$ cat src/rtl/axi_lite_pkg.sv
// Shared AXI4-Lite definitions.
// Provides the response codes and response type used by axi_lite_if and by
// every AXI-Lite slave that sits behind the crossbar.
package axi_lite_pkg;

  typedef logic [1:0] axi_resp_t;

  localparam axi_resp_t RESP_OKAY   = 2'b00;
  localparam axi_resp_t RESP_SLVERR = 2'b10;

endpackage

$ cat src/rtl/axi_lite_if.sv
// AXI4-Lite bus bundle (AW/W/B/AR/R channels).
// Parameters: ADDR_WIDTH byte-address width, DATA_WIDTH data width (multiple of 8).
// Modports:
//   master - drives AW/W/AR valid+payload, B/R ready
//   slave  - drives AW/W/AR ready, B/R valid+payload
interface axi_lite_if #(
  parameter int ADDR_WIDTH = 32,
  parameter int DATA_WIDTH = 32
) ();
  import axi_lite_pkg::*;

  logic                    awvalid;
  logic                    awready;
  logic [ADDR_WIDTH-1:0]   awaddr;
  logic [2:0]              awprot;

  logic                    wvalid;
  logic                    wready;
  logic [DATA_WIDTH-1:0]   wdata;
  logic [DATA_WIDTH/8-1:0] wstrb;

  logic                    bvalid;
  logic                    bready;
  axi_resp_t               bresp;

  logic                    arvalid;
  logic                    arready;
  logic [ADDR_WIDTH-1:0]   araddr;
  logic [2:0]              arprot;

  logic                    rvalid;
  logic                    rready;
  logic [DATA_WIDTH-1:0]   rdata;
  axi_resp_t               rresp;

  modport master (
    output awvalid, awaddr, awprot,
    input  awready,
    output wvalid, wdata, wstrb,
    input  wready,
    input  bvalid, bresp,
    output bready,
    output arvalid, araddr, arprot,
    input  arready,
    input  rvalid, rdata, rresp,
    output rready
  );

  modport slave (
    input  awvalid, awaddr, awprot,
    output awready,
    input  wvalid, wdata, wstrb,
    output wready,
    output bvalid, bresp,
    input  bready,
    input  arvalid, araddr, arprot,
    output arready,
    output rvalid, rdata, rresp,
    input  rready
  );

endinterface

$ cat src/rtl/axi_lite_regfile.sv
// AXI4-Lite slave register file: N_REGS word registers of DATA_WIDTH bits.
// Two independent channel controllers: a write path (AW/W/B) that accepts
// AW and W in any order and commits when both are present, and a read path
// (AR/R) with one outstanding read.
// Ports:
//   aclk    - single clock
//   aresetn - synchronous active-low reset
//   s_if    - axi_lite_if.slave bus port
//   regs_o  - register contents, register k at [k*DATA_WIDTH +: DATA_WIDTH]
module axi_lite_regfile
  import axi_lite_pkg::*;
#(
  parameter int ADDR_WIDTH = 32,
  parameter int DATA_WIDTH = 32,
  parameter int N_REGS     = 8
) (
  input  logic                         aclk,
  input  logic                         aresetn,
  axi_lite_if.slave                    s_if,
  output logic [N_REGS*DATA_WIDTH-1:0] regs_o
);

  localparam int STRB_W = DATA_WIDTH / 8;
  localparam int IDX_W  = ADDR_WIDTH - 2;
  localparam int SEL_W  = (N_REGS > 1) ? $clog2(N_REGS) : 1;
  localparam logic [IDX_W-1:0] N_REGS_IDX = IDX_W'(N_REGS);

  // register storage
  logic [DATA_WIDTH-1:0] regs_q [N_REGS];
  logic [DATA_WIDTH-1:0] regs_d [N_REGS];

  // write path state
  logic                  aw_held_q, aw_held_d;
  logic                  w_held_q,  w_held_d;
  logic [IDX_W-1:0]      aw_idx_q,  aw_idx_d;
  logic [DATA_WIDTH-1:0] wdata_q,   wdata_d;
  logic [STRB_W-1:0]     wstrb_q,   wstrb_d;
  logic                  bvalid_q,  bvalid_d;
  axi_resp_t             bresp_q,   bresp_d;

  // read path state
  logic                  rvalid_q,  rvalid_d;
  logic [DATA_WIDTH-1:0] rdata_q,   rdata_d;
  axi_resp_t             rresp_q,   rresp_d;

  logic                  aw_hs, w_hs, ar_hs;
  logic [IDX_W-1:0]      wr_idx, rd_idx;
  logic [DATA_WIDTH-1:0] wr_data;
  logic [STRB_W-1:0]     wr_strb;
  logic                  wr_commit, wr_in_range, rd_in_range;
  logic [SEL_W-1:0]      wr_sel, rd_sel;

  // Byte-lane offset and protection bits carry no meaning for this block.
  logic unused_bits;
  assign unused_bits = ^{s_if.awaddr[1:0], s_if.araddr[1:0], s_if.awprot, s_if.arprot};

  // Readies are forced low while aresetn is asserted.
  assign s_if.awready = aresetn & ~aw_held_q & ~bvalid_q;
  assign s_if.wready  = aresetn & ~w_held_q  & ~bvalid_q;
  assign s_if.arready = aresetn & ~rvalid_q;

  assign s_if.bvalid = bvalid_q;
  assign s_if.bresp  = bresp_q;
  assign s_if.rvalid = rvalid_q;
  assign s_if.rdata  = rdata_q;
  assign s_if.rresp  = rresp_q;

  assign aw_hs = s_if.awvalid & s_if.awready;
  assign w_hs  = s_if.wvalid  & s_if.wready;
  assign ar_hs = s_if.arvalid & s_if.arready;

  // A handshake this cycle takes precedence over the (empty) holding slot,
  // so the commit can happen on the edge that completes the pair.
  assign wr_idx      = aw_hs ? s_if.awaddr[ADDR_WIDTH-1:2] : aw_idx_q;
  assign wr_data     = w_hs  ? s_if.wdata : wdata_q;
  assign wr_strb     = w_hs  ? s_if.wstrb : wstrb_q;
  assign wr_commit   = (aw_held_q | aw_hs) & (w_held_q | w_hs);
  assign wr_in_range = wr_idx < N_REGS_IDX;
  assign wr_sel      = wr_idx[SEL_W-1:0];

  assign rd_idx      = s_if.araddr[ADDR_WIDTH-1:2];
  assign rd_in_range = rd_idx < N_REGS_IDX;
  assign rd_sel      = rd_idx[SEL_W-1:0];

  always_comb begin
    aw_held_d = aw_held_q;
    w_held_d  = w_held_q;
    aw_idx_d  = aw_idx_q;
    wdata_d   = wdata_q;
    wstrb_d   = wstrb_q;
    bvalid_d  = bvalid_q;
    bresp_d   = bresp_q;
    for (int k = 0; k < N_REGS; k++) regs_d[k] = regs_q[k];

    if (aw_hs) begin
      aw_held_d = 1'b1;
      aw_idx_d  = s_if.awaddr[ADDR_WIDTH-1:2];
    end
    if (w_hs) begin
      w_held_d = 1'b1;
      wdata_d  = s_if.wdata;
      wstrb_d  = s_if.wstrb;
    end
    if (bvalid_q && s_if.bready) bvalid_d = 1'b0;

    // Commit only occurs with bvalid low (readies are gated by bvalid),
    // so it never collides with the B handshake above.
    if (wr_commit) begin
      aw_held_d = 1'b0;
      w_held_d  = 1'b0;
      bvalid_d  = 1'b1;
      bresp_d   = wr_in_range ? RESP_OKAY : RESP_SLVERR;
      if (wr_in_range) begin
        for (int k = 0; k < N_REGS; k++) begin
          if (wr_sel == SEL_W'(k)) begin
            for (int b = 0; b < STRB_W; b++) begin
              if (wr_strb[b]) regs_d[k][b*8 +: 8] = wr_data[b*8 +: 8];
            end
          end
        end
      end
    end
  end

  // Reads sample regs_q, so a read on a commit edge returns the old value.
  always_comb begin
    rvalid_d = rvalid_q;
    rdata_d  = rdata_q;
    rresp_d  = rresp_q;
    if (rvalid_q && s_if.rready) rvalid_d = 1'b0;
    if (ar_hs) begin
      rvalid_d = 1'b1;
      if (rd_in_range) begin
        rdata_d = regs_q[rd_sel];
        rresp_d = RESP_OKAY;
      end else begin
        rdata_d = '0;
        rresp_d = RESP_SLVERR;
      end
    end
  end

  always_ff @(posedge aclk) begin
    if (!aresetn) begin
      aw_held_q <= 1'b0;
      w_held_q  <= 1'b0;
      aw_idx_q  <= '0;
      wdata_q   <= '0;
      wstrb_q   <= '0;
      bvalid_q  <= 1'b0;
      bresp_q   <= RESP_OKAY;
      rvalid_q  <= 1'b0;
      rdata_q   <= '0;
      rresp_q   <= RESP_OKAY;
      for (int k = 0; k < N_REGS; k++) regs_q[k] <= '0;
    end else begin
      aw_held_q <= aw_held_d;
      w_held_q  <= w_held_d;
      aw_idx_q  <= aw_idx_d;
      wdata_q   <= wdata_d;
      wstrb_q   <= wstrb_d;
      bvalid_q  <= bvalid_d;
      bresp_q   <= bresp_d;
      rvalid_q  <= rvalid_d;
      rdata_q   <= rdata_d;
      rresp_q   <= rresp_d;
      for (int k = 0; k < N_REGS; k++) regs_q[k] <= regs_d[k];
    end
  end

  always_comb begin
    regs_o = '0;
    for (int k = 0; k < N_REGS; k++) regs_o[k*DATA_WIDTH +: DATA_WIDTH] = regs_q[k];
  end

endmodule

$ cat src/flat_wrapper.sv
// flat-port wrapper written by rule: the top's interface ports become plain ports
module axi_lite_regfile_flat import axi_lite_pkg::*;
#(
  parameter int ADDR_WIDTH = 32,
  parameter int DATA_WIDTH = 32,
  parameter int N_REGS     = 8
)
  (aclk, aresetn, regs_o, s_if_awvalid, s_if_awaddr, s_if_awprot, s_if_awready, s_if_wvalid, s_if_wdata, s_if_wstrb, s_if_wready, s_if_bvalid, s_if_bresp, s_if_bready, s_if_arvalid, s_if_araddr, s_if_arprot, s_if_arready, s_if_rvalid, s_if_rdata, s_if_rresp, s_if_rready);
  axi_lite_if #(.ADDR_WIDTH(ADDR_WIDTH), .DATA_WIDTH(DATA_WIDTH)) s_if_i ();
  input  logic aclk;
  input  logic aresetn;
  output logic [N_REGS*DATA_WIDTH-1:0] regs_o;
  input wire logic [$bits(s_if_i.awvalid)-1:0] s_if_awvalid;
  input wire logic [$bits(s_if_i.awaddr)-1:0] s_if_awaddr;
  input wire logic [$bits(s_if_i.awprot)-1:0] s_if_awprot;
  output wire logic [$bits(s_if_i.awready)-1:0] s_if_awready;
  input wire logic [$bits(s_if_i.wvalid)-1:0] s_if_wvalid;
  input wire logic [$bits(s_if_i.wdata)-1:0] s_if_wdata;
  input wire logic [$bits(s_if_i.wstrb)-1:0] s_if_wstrb;
  output wire logic [$bits(s_if_i.wready)-1:0] s_if_wready;
  output wire logic [$bits(s_if_i.bvalid)-1:0] s_if_bvalid;
  output wire logic [$bits(s_if_i.bresp)-1:0] s_if_bresp;
  input wire logic [$bits(s_if_i.bready)-1:0] s_if_bready;
  input wire logic [$bits(s_if_i.arvalid)-1:0] s_if_arvalid;
  input wire logic [$bits(s_if_i.araddr)-1:0] s_if_araddr;
  input wire logic [$bits(s_if_i.arprot)-1:0] s_if_arprot;
  output wire logic [$bits(s_if_i.arready)-1:0] s_if_arready;
  output wire logic [$bits(s_if_i.rvalid)-1:0] s_if_rvalid;
  output wire logic [$bits(s_if_i.rdata)-1:0] s_if_rdata;
  output wire logic [$bits(s_if_i.rresp)-1:0] s_if_rresp;
  input wire logic [$bits(s_if_i.rready)-1:0] s_if_rready;
  assign s_if_i.awvalid = s_if_awvalid;
  assign s_if_i.awaddr = s_if_awaddr;
  assign s_if_i.awprot = s_if_awprot;
  assign s_if_awready = s_if_i.awready;
  assign s_if_i.wvalid = s_if_wvalid;
  assign s_if_i.wdata = s_if_wdata;
  assign s_if_i.wstrb = s_if_wstrb;
  assign s_if_wready = s_if_i.wready;
  assign s_if_bvalid = s_if_i.bvalid;
  assign s_if_bresp = s_if_i.bresp;
  assign s_if_i.bready = s_if_bready;
  assign s_if_i.arvalid = s_if_arvalid;
  assign s_if_i.araddr = s_if_araddr;
  assign s_if_i.arprot = s_if_arprot;
  assign s_if_arready = s_if_i.arready;
  assign s_if_rvalid = s_if_i.rvalid;
  assign s_if_rdata = s_if_i.rdata;
  assign s_if_rresp = s_if_i.rresp;
  assign s_if_i.rready = s_if_rready;
  axi_lite_regfile #(.ADDR_WIDTH(ADDR_WIDTH), .DATA_WIDTH(DATA_WIDTH), .N_REGS(N_REGS)) u_core (.aclk(aclk), .aresetn(aresetn), .s_if(s_if_i), .regs_o(regs_o));
endmodule
$ cat config.mk
export PLATFORM = asap7
export DESIGN_NAME = axi_lite_regfile_flat
export DESIGN_NICKNAME = d
export VERILOG_FILES = /design/src/rtl/axi_lite_pkg.sv /design/src/rtl/axi_lite_if.sv /design/src/rtl/axi_lite_regfile.sv /design/src/flat_wrapper.sv
export SDC_FILE = /design/constraint.sdc
export NUM_CORES = 1
export LEC_CHECK = 0
export BUFFER_PORTS_ARGS = -buffer_cell BUFx2_ASAP7_75t_R
export CAP_MARGIN = 10
export CORE_MARGIN = 2
export CORE_UTILIZATION = 34
export CORNER = TC
export CTS_CLUSTER_DIAMETER = 5
export DETAILED_ROUTE_END_ITERATION = 12
export GPL_TIMING_DRIVEN = 1
export SYNTH_ARGS = -nofsm -noshare
export SYNTH_HDL_FRONTEND = slang
export SYNTH_SLANG_ARGS = --single-unit
$ cat constraint.sdc
# times in ps, capacitances in fF
create_clock -name aclk -period 520 [get_ports aclk]
set_input_delay 26 -clock aclk [delete_from_list [all_inputs] [get_ports aclk]]
set_output_delay 26 -clock aclk [all_outputs]
set_load 2 [all_outputs]
$ cat asap7_excerpts/config.mk
# From asap7/config.mk (excerpt)
# The design's config.mk overrides what is set with ?=.
export DONT_USE_CELLS          = *x1p*_ASAP7* *xp*_ASAP7*
export DONT_USE_CELLS          += SDF* ICG*
export MIN_ROUTING_LAYER       ?= M2
export MIN_CLK_ROUTING_LAYER   ?= M4
export MAX_ROUTING_LAYER       ?= M7
$ cat asap7_excerpts/tech.lef
# From asap7/lef/asap7_tech_1x_201209.lef (excerpt)
LAYER M2
  TYPE ROUTING ;
  DIRECTION HORIZONTAL ;
  WIDTH 0.018 ;
  PITCH 0.045 0.036 ;
END M2
LAYER M3
  TYPE ROUTING ;
  DIRECTION VERTICAL ;
  PITCH 0.036 ;
  WIDTH 0.018 ;
END M3
LAYER M4
  TYPE ROUTING ;
  DIRECTION HORIZONTAL ;
  PITCH 0.048 ;
  WIDTH 0.024 ;
END M4
LAYER M5
  TYPE ROUTING ;
  DIRECTION VERTICAL ;
  PITCH 0.048 ;
  WIDTH 0.024 ;
END M5
LAYER M6
  TYPE ROUTING ;
  DIRECTION HORIZONTAL ;
  PITCH 0.064 ;
  WIDTH 0.032 ;
END M6
LAYER M7
  TYPE ROUTING ;
  DIRECTION VERTICAL ;
  PITCH 0.064 ;
  WIDTH 0.032 ;
  TYPE ROUTING ;
  DIRECTION VERTICAL ;
END M7
# From asap7/lef/asap7sc7p5t_28_R_1x_220121a.lef (excerpt)
SITE asap7sc7p5t
  CLASS CORE ;
  SIZE 0.054 BY 0.270 ;
END asap7sc7p5t
$ cat asap7_excerpts/setRC.tcl
# From asap7/setRC.tcl (excerpt)
# Resistance in kohm and capacitance in fF, per um of wire. Final timing uses extracted values instead.
set_layer_rc -layer M2 -resistance 4.62311E-02 -capacitance 1.84542E-01
set_layer_rc -layer M3 -resistance 3.63251E-02 -capacitance 1.53955E-01
set_layer_rc -layer M4 -resistance 2.03083E-02 -capacitance 1.89434E-01
set_layer_rc -layer M5 -resistance 1.93005E-02 -capacitance 1.71593E-01
set_layer_rc -layer M6 -resistance 1.18619E-02 -capacitance 1.76146E-01
set_layer_rc -layer M7 -resistance 1.25311E-02 -capacitance 1.47030E-01
set_wire_rc -signal -resistance 3.23151E-02 -capacitance 1.73323E-01
set_wire_rc -clock -resistance 5.13971E-02 -capacitance 1.44549E-01
$ cat asap7_excerpts/cells.lib
/* Parts of the Liberty data used for synthesis and timing (excerpt, values as in the source). It
   holds, for a selection of cell families, the type with the most instances after synthesis of run
   1. It also covers part of the worst setup path after layout of run 1. Delay tables are given for
   some arcs of that path. Of an arc's conditions, only those that set its delay on the path are
   kept. Units and nominal conditions, the same in each file, are given once. Other cells,
   attributes and tables are omitted. */
/* asap7/lib/NLDM/asap7sc7p5t_AO_RVT_TT_nldm_211120.lib.gz */
library (asap7sc7p5t_AO_RVT_TT_nldm_211120) {
  delay_model : table_lookup;
  capacitive_load_unit (1,ff);
  leakage_power_unit : "1pW";
  time_unit : "1ps";
  voltage_unit : "1V";
  input_threshold_pct_fall : 50;
  input_threshold_pct_rise : 50;
  nom_temperature : 25;
  nom_voltage : 0.7;
  output_threshold_pct_fall : 50;
  output_threshold_pct_rise : 50;
  slew_lower_threshold_pct_fall : 10;
  slew_lower_threshold_pct_rise : 10;
  slew_upper_threshold_pct_fall : 90;
  slew_upper_threshold_pct_rise : 90;
  operating_conditions (PVT_0P7V_25C) {
    process : 1;
    temperature : 25;
    voltage : 0.7;
  }
  lu_table_template (delay_template_7x7_x1) {
    variable_1 : input_net_transition;
    variable_2 : total_output_net_capacitance;
  }
  cell (AO21x2_ASAP7_75t_R) {
    area : 0.10206;
    leakage_power () {
      value : 173.034;
    }
    pin (Y) {
      direction : output;
      function : "(A1 * A2) + (B)";
    }
    pin (A1) {
      direction : input;
      capacitance : 0.556339;
    }
    pin (A2) {
      direction : input;
      capacitance : 0.5718;
    }
    pin (B) {
      direction : input;
      capacitance : 0.572446;
    }
  }
  cell (AOI21x1_ASAP7_75t_R) {
    area : 0.11664;
    pin (Y) {
      direction : output;
      function : "(!A1 * !B) + (!A2 * !B)";
      timing () {
        related_pin : "B";
        timing_sense : negative_unate;
        timing_type : combinational;
        when : "(A1 * !A2)";
        cell_rise (delay_template_7x7_x1) {
          index_1 ("5, 10, 20, 40, 80, 160, 320");
          index_2 ("0.36, 0.72, 1.44, 2.88, 5.76, 11.52, 23.04");
          values ( \
            "8.80199, 10.2761, 13.1697, 18.8431, 30.0584, 52.3643, 96.8933", \
            "10.3047, 11.7541, 14.7002, 20.4118, 31.6265, 53.9589, 98.4339", \
            "13.0771, 14.8806, 17.9231, 23.5692, 34.8207, 57.2122, 101.641", \
            "16.8376, 19.17, 23.2923, 30.0869, 41.5055, 63.7484, 108.211", \
            "21.7051, 24.8988, 30.3837, 39.5375, 54.1464, 77.5279, 121.396", \
            "28.1571, 32.4026, 39.7459, 52.1511, 71.3536, 102.296, 149.052", \
            "36.7224, 42.3474, 52.0501, 68.4358, 94.4841, 135.466, 197.9" \
          );
        }
      }
    }
    pin (A1) {
      direction : input;
      capacitance : 1.11252;
    }
    pin (A2) {
      direction : input;
      capacitance : 0.963289;
    }
    pin (B) {
      direction : input;
      capacitance : 1.13437;
    }
  }
}
/* asap7/lib/NLDM/asap7sc7p5t_INVBUF_RVT_TT_nldm_220122.lib.gz */
library (asap7sc7p5t_INVBUF_RVT_TT_nldm_211120) {
  cell (BUFx2_ASAP7_75t_R) {
    area : 0.0729;
    leakage_power () {
      value : 136.426;
    }
    pin (Y) {
      direction : output;
      function : "A";
    }
    pin (A) {
      direction : input;
      capacitance : 0.534279;
    }
  }
  cell (INVx1_ASAP7_75t_R) {
    area : 0.04374;
    leakage_power () {
      value : 51.1588;
    }
    pin (Y) {
      direction : output;
      function : "!A";
    }
    pin (A) {
      direction : input;
      capacitance : 0.619928;
    }
  }
}
/* asap7/lib/NLDM/asap7sc7p5t_SEQ_RVT_TT_nldm_220123.lib */
library (asap7sc7p5t_SEQ_RVT_TT_nldm_220123) {
  lu_table_template (delay_template_7x7) {
    variable_1 : input_net_transition;
    variable_2 : total_output_net_capacitance;
  }
  cell (DFFHQNx1_ASAP7_75t_R) {
    area : 0.2916;
    leakage_power () {
      value : 229.737;
    }
    pin (QN) {
      direction : output;
      function : "IQN";
      timing () {
        related_pin : "CLK";
        timing_sense : non_unate;
        timing_type : rising_edge;
        cell_rise (delay_template_7x7) {
          index_1 ("5, 10, 20, 40, 80, 160, 320");
          index_2 ("0.72, 1.44, 2.88, 5.76, 11.52, 23.04, 46.08");
          values ( \
            "46.8856, 51.7585, 59.6949, 73.0025, 96.6372, 142.289, 233.065", \
            "48.6113, 53.4897, 61.4278, 74.7336, 98.3684, 144.016, 234.801", \
            "51.8696, 56.7494, 64.6866, 77.9935, 101.628, 147.28, 238.056", \
            "57.2704, 62.1524, 70.0953, 83.3979, 107.046, 152.682, 243.462", \
            "64.7174, 69.5804, 77.5282, 90.8352, 114.478, 160.117, 250.894", \
            "74.8327, 79.7006, 87.6505, 100.964, 124.6, 170.263, 261.046", \
            "88.0252, 92.9301, 100.866, 114.184, 137.832, 183.475, 274.383" \
          );
        }
      }
    }
    pin (CLK) {
      direction : input;
      capacitance : 0.474736;
    }
    pin (D) {
      direction : input;
      capacitance : 0.558822;
    }
    ff (IQN,IQNN) {
      clocked_on : "CLK";
      next_state : "!D";
    }
  }
}
/* asap7/lib/NLDM/asap7sc7p5t_SIMPLE_RVT_TT_nldm_211120.lib.gz */
library (asap7sc7p5t_SIMPLE_RVT_TT_nldm_211120) {
  lu_table_template (delay_template_7x7_x1) {
    variable_1 : input_net_transition;
    variable_2 : total_output_net_capacitance;
  }
  cell (AND2x2_ASAP7_75t_R) {
    area : 0.08748;
    leakage_power () {
      value : 149.786;
    }
    pin (Y) {
      direction : output;
      function : "(A * B)";
    }
    pin (A) {
      direction : input;
      capacitance : 0.483326;
    }
    pin (B) {
      direction : input;
      capacitance : 0.526322;
    }
  }
  cell (AND4x2_ASAP7_75t_R) {
    area : 0.11664;
    pin (Y) {
      direction : output;
      function : "(A * B * C * D)";
      timing () {
        related_pin : "A";
        timing_sense : positive_unate;
        timing_type : combinational;
        cell_rise (delay_template_7x7_x1) {
          index_1 ("5, 10, 20, 40, 80, 160, 320");
          index_2 ("1.44, 2.88, 5.76, 11.52, 23.04, 46.08, 92.16");
          values ( \
            "32.781, 37.4793, 45.1791, 58.1731, 81.8767, 127.812, 219.11", \
            "33.7858, 38.5448, 46.2172, 59.23, 82.975, 128.907, 220.199", \
            "36.3414, 41.0881, 48.7521, 61.7787, 85.5139, 131.456, 222.754", \
            "42.2259, 46.9299, 54.574, 67.6223, 91.3509, 137.3, 228.606", \
            "51.1728, 55.9796, 63.7898, 76.9806, 100.775, 146.751, 238.056", \
            "64.2386, 69.2081, 76.9927, 90.1852, 114.16, 160.396, 251.738", \
            "82.1692, 87.5364, 95.6727, 108.818, 132.772, 179.23, 271.212" \
          );
        }
      }
    }
    pin (A) {
      direction : input;
      capacitance : 0.594102;
    }
    pin (B) {
      direction : input;
      capacitance : 0.551155;
    }
    pin (C) {
      direction : input;
      capacitance : 0.548683;
    }
    pin (D) {
      direction : input;
      capacitance : 0.565816;
    }
  }
}
* Yosys cells after proc, flatten, opt, wreduce, memory -nomap -nowiden
Memories as Yosys holds them, arrays and structs flattened. Index checks and enable logic that the tools add are counted.
Word-level totals: register bits after elaboration 106, bits in latches 0, memory bits (writable) 256, bits in read-only memories 0, input port bits 113, output and inout port bits 297, logic and storage cells 112, memories 1
Memories:
- u_core.regs_q | words 8, width 32, read ports 9, clocked after memory_dff 0, wr ports 8, RTL line axi_lite_regfile.sv:29 | logic [DATA_WIDTH-1:0] regs_q [N_REGS];
Operators by class: add/subtract/negate cells 0, $mul 0, divide/modulo/power cells 0, order comparisons 2, equal/unequal tests 7, shifts and indexed selects 0, multiplexer cells 62, bitwise logic cells 24, reductions and logical operators 6
Operators by type and width (count):
- two-way mux 32 bit | 18
- two-way mux 256 bit | 2
- two-way mux 8 bit | 32
- less-than comparator 30 x 4 -> 1 bit, second input constant | 2
- two-way mux 30 bit | 1
- equality test 3 bit, second input constant | 4
- OR 1 bit | 10
- AND 1 bit | 9
- equality test 3 x 2 -> 1 bit, second input constant | 2
- two-way mux 1 bit | 6
- NOT 1 bit | 5
- two-way mux 2 bit | 2
- two-way mux 4 bit | 1
- nonzero test 2 bit | 2
- equality test 3 x 1 -> 1 bit, second input constant | 1
- logical NOT 3 bit | 1
- logical AND 1 bit | 2
- OR reduction 2 bit | 1

* Depth between registers and ports, before layout
Gate-level depths: netlist of run 1.
depth after elaboration 10, gate-level depth with buffers 8, mapped depth without buffers 5

* Worst setup path before layout of run 1
Ideal clock, no wire load.
path kind register to register, start point register u_core.bvalid_q, in the netlist u_core.s_if.bvalid, end point memory u_core.regs_q[3][22], library setup time 18.6 ps, arrival time 315.2 ps, data required time 501.4 ps, path slack 186.2 ps, cell stages (with the launch flop) 9, buffers on the path 3, period minus slack after synthesis 333.8 ps, cells stage by stage DFFHQNx1 AND4x2 BUFx6f OAI22x1 BUFx4f AOI21x1 BUFx2 AND5x1 AO21x2
RTL lines:
- from (decl) | RTL line axi_lite_regfile.sv:38 | logic bvalid_q, bvalid_d;
- from (signal assigned) | RTL line axi_lite_regfile.sv:162 | bvalid_q <= bvalid_d;
- to (decl) | RTL line axi_lite_regfile.sv:29

* Use of the excerpt's cells after synthesis of run 1
Instances and area:
- DFFHQNx1 | count 360, area of all instances 104.976 µm²
- INVx1 | count 335, area of all instances 14.653 µm²
- AND2x2 | count 291, area of all instances 25.457 µm²
- AO21x2 | count 227, area of all instances 23.168 µm²
- BUFx2 | count 225, area of all instances 16.402 µm²
- AOI21x1 | count 9, area of all instances 1.050 µm²
- AND4x2 | count 2, area of all instances 0.233 µm²
- other types (28) | count 949, area of all instances 99.844 µm²
- all cells | count 2398, area of all instances 285.783 µm²

* Slew, load and delay along the final worst setup path of run 1
Loads are pin plus wire capacitance. Wire resistance can move a delay away from a plain table lookup.
Launch: path kind register to register, launch clock arrival 95.8 ps
Arcs:
- DFFHQNx1 | timing arc CLK->QN, edge in and out rise->rise, wire delay to the input 0.0 ps, slew at the input 11.1 ps, load 6.86 fF, cell delay 79.2 ps
- AND4x2 | timing arc A->Y, edge in and out rise->rise, wire delay to the input 0.8 ps, slew at the input 72.4 ps, load 21.45 fF, cell delay 90.1 ps
- OAI22x1 | timing arc B1->Y, edge in and out rise->fall, wire delay to the input 2.4 ps, slew at the input 114.6 ps, load 9.71 fF, cell delay 58.0 ps
- AOI21x1 | timing arc B->Y, edge in and out fall->rise, wire delay to the input 1.6 ps, slew at the input 84.1 ps, load 1.23 fF, cell delay 29.2 ps
- BUFx6f | timing arc A->Y, edge in and out rise->rise, wire delay to the input 0.1 ps, slew at the input 33.4 ps, load 42.91 fF, cell delay 30.2 ps
- AND5x1 | timing arc C->Y, edge in and out rise->rise, wire delay to the input 51.0 ps, slew at the input 167.0 ps, load 0.67 fF, cell delay 60.4 ps
- AO21x2 | timing arc B->Y, edge in and out rise->rise, wire delay to the input 0.1 ps, slew at the input 18.5 ps, load 0.61 fF, cell delay 18.3 ps
End of the path: arrival time 517.1 ps, data required time 597.4 ps, path slack 80.3 ps

==> run metrics, run 1 <==
outcome=finished with violations; failing checks=slew limit; WS Path Type=flop to flop; clock skew=slightly above 10 ps; FILL cells=about 4000; Reg clk slew, reported paths=around 11 ps; clock root cell=BUFx8; CTS tree=built; Worst R2R Path Depth=6; maxcap violations=0; setup bufs post-CTS=0; wire length on M2=roughly 3.8 mm; critical-path maximum fanout=64; DP Area=between 300 and 400 um^2; placed cells=~2900; Routed WL per cell=about 3.1 um; Power Density=7730 mW/mm^2; register area=105 um^2; Final HPWL DP=between 6 and 7 mm; Vias=25100; Setup crit end kind=flop; RSZ-0062 raised after global routing=false; clk sinks=360; Clk Latency, worst-skew pair=~100 ps; Synth-to-Final Area Change=22.9%; footprint of the multi-input gates=about 150 um^2; Arrival @ worst endpoint=517 ps; minimum clock period after layout=440 ps; Slew @ Worst Pin=between 300 and 400 ps; antenna cells=0; global route overflow=0; total CTS buffers=66; VDD IR max=roughly 2.8 mV; worst-case clock buffer depth=3; first-pass GRT wire length=around 14 mm; Die Y=33.0 um; GR Util All Layers=10.3%; Max transition margin=-2.28%; DRC viols=0; synthesized area=286 um^2; H-tree depth=3; Total Wirelength=9.80 mm; final-report max-slew violation count=19; I/O pin count=410; share of cells above drive strength 1=53.8%; die width=approximately 33 um; Setup TNS=0 ps; ANT nets after route=0; vias per cell=7.98; vias in the first global route=approximately 22000; hold crit path type=primary input to flop; design area=between 300 and 400 um^2; Layout Cells excl Fill=approximately 3100; Setup Viol. Count Final=0; Mean Syn Cell Area=0.119 um^2; Yosys warnings=1; largest net degree at the start of global routing=166; hold depth=6; Worst Path Required=597 ps; initial drt markers=560; Final GP Congestion=approximately 0.57; sequential area share after synthesis=36.7%; Yosys cell types=35; # rows=between 100 and 150; Max Clk Rate=around 2.3 GHz; final worst-path cycle share=between 80% and 90%; die area=0.00109 mm^2; Layout Nets=roughly 3000; routed wl M3=4.20 mm; area of the core=a little over 800 um^2; IO Port Bufs=slightly below 400; dpl ws=around 99 ps; crit path launch type=flop; Mapped Cells=about 2400; Final Hold Vio Count=0; Initial Util=about a third; number of detailed-route iterations in the first pass=4; Synth Register Bits=between 300 and 400; routed wl M4=1.38 mm; Leakage=about 380 nW; final worst setup slack=about 80 ps
-- where the power goes --
group          switching, W  internal [W]  leakage (nW)
Combinational      0.000171      0.000102           255
Clock              0.000469       0.00111          44.2
Sequential       0.00000751      0.000849          79.1
Total              0.000648       0.00206           378
-- critical path, cell delays in order, from the launching register on --
cell	delay (ps)
DFFHQNx1	79
AND4x2	90
OAI22x1	58
AOI21x1	29
BUFx6f	30
AND5x1	60
AO21x2	18
-- placed cells by master (no fill, tap or decap), drive strengths merged, types with 6 or more instances in the layout --
cell type / synthesis / final
OR3: 69 / 69
AO22: 6 / 6
INV: 335 / 347
AND5: 257 / 257
AND3: 33 / 33
BUF: 255 / 722
OA21: 36 / 36
AO21: 260 / 260
AND2: 291 / 291
AOI22: 6 / 6
AOI21: 9 / 9
DFFHQN: 360 / 360
OA211: 192 / 192
NAND2: 175 / 175
OR4: 51 / 51
OR2: 39 / 39
-- registers in the layout (all words and copies together) (netlist names) --
name / cells
u_core.s_if.rvalid: 1
u_core.s_if.bresp: 1
u_core.s_if.rresp: 1
u_core.wstrb_q: 4
u_core.s_if.rdata: 32
u_core.s_if.bvalid: 1
u_core.aw_idx_q: 30
u_core.wdata_q: 32
u_core.regs_q: 256
u_core.aw_held_q: 1
u_core.w_held_q: 1
-- stage by stage --
stage	util [%]	hold slack (ps)	total power, W
final	42.5	9.79	0.00271
after CTS	42.4	3.04	0.00271
after global placement	37.3	61.2	0.00112
after global routing	42.5	5.56	0.00277
after floorplan	-	41.9	0.00108
after detailed placement	37.3	61.6	0.00112
-- cell type report --
cell class	count	share of cell area, %
clock buffers	102	7.81
clock inverters	14	0.519
inverters	335	4.18
multi-input cells	1447	41.8
flip-flops and latches	360	29.9
well taps	266	2.21
tie cells	2	0.0249
repair buffers	620	13.6
-- repair_timing --
item,4_1_cts,5_1_grt
resized for setup,0,0
hold endpoints to repair,68,0
hold buffers,174,0
-- synthesized netlist by cell type, drive strengths merged --
| master | count | area, um^2 |
|---|---|---|
| AND2 | 291 | 25.5 |
| AND3 | 33 | 2.89 |
| AND4 | 2 | 0.233 |
| AND5 | 257 | 30.0 |
| AO21 | 260 | 26.1 |
| AO22 | 6 | 0.816 |
| AO221 | 4 | 0.583 |
| AOI21 | 9 | 1.05 |
| AOI211 | 4 | 0.700 |
| AOI22 | 6 | 0.875 |
| BUF | 255 | 19.3 |
| DFFHQN | 360 | 105 |
| INV | 335 | 14.7 |
| NAND2 | 175 | 15.3 |
| NAND3 | 2 | 0.452 |
| NOR2 | 2 | 0.233 |
| NOR3 | 1 | 0.160 |
| OA21 | 36 | 3.67 |
| OA211 | 192 | 22.4 |
| OA22 | 1 | 0.146 |
| OAI21 | 1 | 0.117 |
| OAI22 | 1 | 0.146 |
| OR2 | 39 | 3.41 |
| OR3 | 69 | 6.04 |
| OR4 | 51 | 5.50 |
| OR5 | 5 | 0.583 |
| TIELO | 1 | 0.0437 |
-- final timing paths --
kind / startpoint / endpoint / slack, ps
setup / recovery: u_core.s_if.bvalid / u_core.regs_q[7][7] / 80
hold / removal: s_if_bready / u_core.s_if.bvalid / 10
setup reg to reg: u_core.s_if.bvalid / u_core.regs_q[7][7] / 80
hold reg to reg: u_core.wstrb_q[0] / u_core.wstrb_q[0] / 69
-- metal layers --
metal / GRT usage (%) / vias up
M1: - / 9249
M2: 24.3 / 13500
M3: 18.8 / 1981
M4: 5.02 / 337
M5: 2.50 / 4
M6: 0 / 0
M7: 0 / -
-- kinds of logic (layout without fill, tap and decap cells) --
group,count (synthesis),count (layout),share of synthesized area (%)
AND/OR/NAND/NOR,927,927,31.6
other,1,2,0.0153
AO/OA/AOI/OAI,520,520,19.8
buffers and inverters,590,1071,11.9
flip-flops,360,360,36.7
(Power assumes the default switching activity.)
==> run 2: changes to the inputs <==
==> constraint.sdc (replaced) <==
# times in ps, capacitances in fF
create_clock -name aclk -period 455 [get_ports aclk]
set_input_delay 22.75 -clock aclk [delete_from_list [all_inputs] [get_ports aclk]]
set_output_delay 22.75 -clock aclk [all_outputs]
set_load 2 [all_outputs]
==> run 2 against run 1 <==
  * The run still ends with slew limit unresolved
  * Via count about the same
  * Sequential power increased by 14%
  * Core utilization increased by 0.29 points
  * Worst hold slack got worse by 0.86 ps
  * Sequential cell count unchanged
  * Cell count increased by 0.64%
  * Critical path type unchanged
  * Critical endpoint is now u_core.regs_q[7][0]
  * Largest power group unchanged
==> run metrics, run 2 (synthesized netlist as in run 1, its figures left out) <==
vias per cell=7.93 (-0.61%); hold depth=5 (-1); WS Path Type=flop to flop; GR Util All Layers=10.3% (+0.015 points); clock skew=11.7 ps (+1.51 ps); Synth-to-Final Area Change=23.7%; die area=0.00109 mm^2 (unchanged); Die Y=33.0 um (unchanged); Setup TNS=0 ps (unchanged); maxcap violations=0 (unchanged); commonest non-fill, non-tap cell in the layout=BUFx2; Routed WL per cell=3.09 um (-0.69%); # rows=106 (unchanged); FILL cells=4080 (+0.12%); Max Clk Rate=2.28 GHz (+0.32%); Worst Path Required=533 ps (-64 ps); Max transition margin=-10.3% (-8.0 points); ANT nets after route=0 (unchanged); placed cells=2853 (-0.070%); Layout Cells excl Fill=3166 (+0.64%); P_int=0.00233 W (+13%); vias in the first global route=21700 (-0.34%); Logic pwr share=10.1% (about the same); I/O pin count=410 (unchanged); Final HPWL DP=6.92 mm (-0.59%); Biggest register=u_core.regs_q; footprint of the multi-input gates=147 um^2 (unchanged); commonest cells after routing, fill and taps aside=BUFx2, DFFHQNx1, INVx1; Crit. path cell count=6 (unchanged); Total Wirelength=9.79 mm (about the same); Reg clk slew, reported paths=12 ps (about the same); global route overflow=0 (unchanged); Clk Latency, worst-skew pair=99 ps (+2 ps); NetSw=0.000787 W (+21%); clk sinks=360 (unchanged); VDD IR max=3.62 mV (+29%); Vias=25100 (+0.024%); critical-path maximum fanout=64 (unchanged); switching share of power=25.2% (+1.4 points); Largest register FFs=256 (unchanged); first-pass GRT wire length=13.8 mm (+0.33%); Final GP Congestion=0.567 (-0.70%); Slew @ Worst Pin=353 ps (+25.7 ps); share of cells above drive strength 1=54.1% (+0.32 points); Setup crit end kind=flop; Layout Nets=2960 (+0.51%); failing checks=slew limit; final-report max-slew violation count=91 (+72); DRC viols=0 (unchanged); clock root cell=BUFx8; register area=105 um^2 (unchanged); IO Port Bufs=397 (unchanged); H-tree depth=3 (unchanged); Worst R2R Path Depth=6 (unchanged); final worst-path cycle share=96.3% (+12 points); Final Hold Vio Count=0 (unchanged); minimum clock period after layout=438 ps (-1.39 ps); RSZ-0062 raised after global routing=false; die width=33.0 um (unchanged); crit path launch type=flop; Power Density=8820 mW/mm^2 (+14%); Leakage=379 nW (+0.40%); setup bufs post-CTS=0 (unchanged); number of detailed-route iterations in the first pass=6 (+2); Initial Util=34.6% (unchanged); hold crit path type=primary input to flop; Largest delay share family, worst path=simple AND/OR/NAND/NOR gates; Buf/Inv on CP=1 (unchanged); Reg power frac=31.4% (-0.2 points); Arrival @ worst endpoint=516 ps (about the same); outcome=finished with violations; Setup Viol. Count Final=0 (unchanged); total CTS buffers=68 (+3.0%); antenna cells=0 (unchanged); CP max stage delay=83 ps (-7 ps); CTS tree=built; Clk pwr share=58.5% (+0.2 points); largest net degree at the start of global routing=145 (-13%); initial drt markers=670 (+20%); worst-case clock buffer depth=3 (unchanged); CP Cell Sequence=AND4x2 > OAI22x1 > AOI21x1 > BUFx6f > AND5x1 > AO21x2; area of the core=827 um^2 (unchanged); slowest CP cell=AND4x2
==> run 2: layout make-up <==
cell class / instances / area share, %
Clock inverter: 25 / 1.24
Inverter: 335 / 4.15
Tap cell: 266 / 2.19
Multi-Input combinational cell: 1447 / 41.5
Timing Repair Buffer: 633 / 13.7
Clock buffer: 98 / 7.45
Sequential cell: 360 / 29.7
Tie cell: 2 / 0.0247
==> run 2: path summary, 6_finish.rpt <==
check / from / end / slack, ps
worst max register to register: u_core.s_if.bvalid / u_core.regs_q[7][0] / 17
worst min register to register: u_core.wstrb_q[1] / u_core.wstrb_q[1] / 69
worst min-delay path: s_if_awaddr[23] / u_core.aw_idx_q[21] / 9
worst max-delay path: u_core.s_if.bvalid / u_core.regs_q[7][0] / 17
==> run 2: worst reg2reg max path: stages, from the launching register on <==
cell,delay (ps)
DFFHQNx1,79
AND4x2,84
OAI22x1,63
AOI21x1,32
BUFx6f,31
AND5x1,110
AO21x2,19
==> run 2: layer usage <==
| layer | wire [um] | track usage, % | vias to the layer above |
|---|---|---|---|
| M7 | 0 | 0 | - |
| M1 | - | - | 9284 |
| M3 | 4270 | 19.0 | 2005 |
| M2 | 3810 | 24.3 | 13500 |
| M6 | 0 | 0 | 0 |
| M5 | 350 | 2.35 | 2 |
| M4 | 1370 | 4.96 | 297 |
==> run 2: repair_timing <==
action / 4_1_cts / 5_1_grt
hold endpoints to repair: 75 / 0
hold buffers: 189 / 0
resized for setup: 0 / 0
==> run 2: power by group through the flow <==
stage                     Clock, W  Sequential (W)  Combinational, W
after floorplan                  0        0.000999          0.000237
after global placement           0         0.00100          0.000275
after detailed placement         0         0.00100          0.000279
after CTS                  0.00183        0.000979          0.000309
after global routing       0.00187        0.000979          0.000328
final                      0.00182        0.000979          0.000316
==> run 2: stage by stage <==
stage | area (um^2) | power [W] | hold slack (ps) | setup slack, ps | utilization, %
2_1_floorplan | 286 | 0.00124 | 38.7 | 121 | -
3_3_place_gp | 309 | 0.00128 | 57.0 | 52.9 | 37.3
3_5_place_dp | 309 | 0.00128 | 57.0 | 49.5 | 37.3
4_1_cts | 353 | 0.00312 | 0.118 | 41.9 | 42.7
5_1_grt | 353 | 0.00318 | 2.36 | 9.71 | 42.8
6_report | 353 | 0.00312 | 8.94 | 16.7 | 42.8
==> run 3: changes to the inputs <==
--- a/config.mk
+++ b/config.mk
@@ -7,6 +7,7 @@
 export LEC_CHECK = 0
 export BUFFER_PORTS_ARGS = -buffer_cell BUFx2_ASAP7_75t_R
 export CAP_MARGIN = 10
+export CORE_ASPECT_RATIO = 2
 export CORE_MARGIN = 2
 export CORE_UTILIZATION = 34
 export CORNER = TC
==> run 3 against run 2 <==
  * The flow now finishes without violations
  * Fmax fell by 1.6%
  * Clock skew fell by 0.13 ps
  * Count of clock-buffer cells in the layout fell by 46
  * Wire length rose by 6.8%
  * Worst hold slack got worse by 0.95 ps
  * Critical endpoint is now u_core.regs_q[3][4]
  * Largest cell class unchanged
==> run metrics, run 3 (synthesized netlist as in run 1, its figures left out) <==
RSZ-0062 raised after global routing=false; Final Hold Vio Count=0 (unchanged); antenna cells=0 (unchanged); total CTS buffers=40 (-41%); Reg clk slew, reported paths=13 ps (about the same); IO Port Bufs=397 (unchanged); clk sinks=360 (unchanged); hold crit path type=primary input to flop; Clk Latency, worst-skew pair=100 ps (about the same); clock root cell=BUFx8; worst-case clock buffer depth=3 (unchanged); ANT nets after route=0 (unchanged); Largest register FFs=256 (unchanged); CP max stage delay=88 ps (+5 ps); GR Util All Layers=10.9% (+0.56 points); die width=24.5 um (-26%); Slew @ Worst Pin=284 ps (-68.9 ps); Layout Nets=2963 (+0.10%); Die Y=45 um (+36%); slowest CP cell=AND4x2; final core occ=41.5% (-1.2 points); Power Density=7240 mW/mm^2 (-18%); share of cells above drive strength 1=53.8% (-0.30 points); H-tree depth=2 (-1); Synth-to-Final Area Change=21.0%; Worst Path Required=535 ps (+2 ps); Initial Util=34.3% (-0.22 points); commonest non-fill, non-tap cell in the layout=BUFx2; area of the core=832 um^2 (+0.65%); DRC viols=0 (unchanged); Leakage=364 nW (-4.1%); final-report max-slew violation count=0 (-100%); minimum clock period after layout=445 ps (+7.17 ps); Vias=24900 (-0.69%); register area=105 um^2 (unchanged); design area=346 um^2 (-2.2%); footprint of the multi-input gates=147 um^2 (unchanged); WS Path Type=flop to flop; setup bufs post-CTS=0 (unchanged); clock skew=11.6 ps (-0.132 ps); DP Area=310 um^2 (+0.57%); Final HPWL DP=7.49 mm (+8.2%); CTS tree=built; CTS resizes=0 (unchanged); Buf/Inv on CP=1 (unchanged); critical-path maximum fanout=64 (unchanged); initial drt markers=443 (-34%); I/O pin count=410 (unchanged); Arrival @ worst endpoint=525 ps (+9 ps); VDD IR max=3.72 mV (+2.8%); Setup crit end kind=flop; Routed WL per cell=3.28 um (+6.2%); crit path launch type=flop; Setup Viol. Count Final=0 (unchanged); Setup TNS=0 ps (unchanged); commonest cells after routing, fill and taps aside=BUFx2, DFFHQNx1, INVx1; number of detailed-route iterations in the first pass=4 (-2); CP Cell Sequence=AND4x2 > OAI22x1 > AOI21x1 > BUFx6f > AND5x1 > AO21x1; first-pass GRT wire length=14.5 mm (+5.0%); final worst-path cycle share=97.9% (+1.6 points); r2r setup slk=10 ps (-7 ps); vias per cell=7.84 (-1.2%); Largest delay share family, worst path=simple AND/OR/NAND/NOR gates; maxcap violations=0 (unchanged); final worst setup slack=9.52 ps (-7.17 ps); outcome=finished, final reports clean; die area=0.00110 mm^2 (+1.3%); vias in the first global route=22200 (+2.2%); # rows=151 (+42%); Max Clk Rate=2.24 GHz (-1.6%); overall power=0.00250 W (-20%); global route overflow=0 (unchanged); Total Wirelength=10.5 mm (+6.8%); Final GP Congestion=0.594 (+4.7%); dpl ws=36.4 ps (-13.1 ps); Biggest register=u_core.regs_q; Max transition margin=11.2% (+22 points); FILL cells=4168 (+2.2%); largest net degree at the start of global routing=157 (+8.3%)
run 3: worst register-to-register path: stages (launching register included):
cell and delay [ps]:
DFFHQNx1 79, AND4x2 89, OAI22x1 64, AOI21x1 41
BUFx6f 35, AND5x1 100, AO21x1 19
run 3: metal layers:
metal | global-route usage (%) | wire [um]
M6 | 0 | 0
M4 | 4.16 | 1230
M5 | 3.57 | 535
M2 | 21.4 | 3430
M3 | 23.5 | 5260
M7 | 0 | 0
run 3: final cells by class:
type                    count  share of cell area, %
clock buffers              52                   4.20
clock inverters            21                   1.40
inverters                 335                   4.24
multi-input cells        1447                   42.5
flip-flops and latches    360                   30.4
well taps                 302                   2.55
tie cells                   2                 0.0253
repair buffers            664                   14.8
run 3: timing repair:
action	in CTS	in global routing
hold endpoints to repair	71	0
endpoints found under the setup margin	0	0
hold buffers	214	0
run 3: metrics by stage:
stage	cells	hold WS, ps
floorplan	2399	38.7
global placement	2895	56.8
detailed placement	2895	56.4
CTS	3182	0.0959
global route	3183	1.28
finish	3183	7.98
run 3: path summary, 6_finish.rpt:
kind                            cells past startpoint          startpoint             endpoint
worst min-delay path                                4      s_if_wdata[17]   u_core.wdata_q[17]
worst min register to register                      2   u_core.wstrb_q[3]    u_core.wstrb_q[3]
worst max-delay path                                6  u_core.s_if.bvalid  u_core.regs_q[3][4]
worst max register to register                      6  u_core.s_if.bvalid  u_core.regs_q[3][4]
run 3: power breakdown:
group / switching [W] / internal [W]
combinational: 0.000204 / 0.000123
clock: 0.000493 / 0.000709
sequential: 0.00000865 / 0.000965
total: 0.000705 / 0.00180
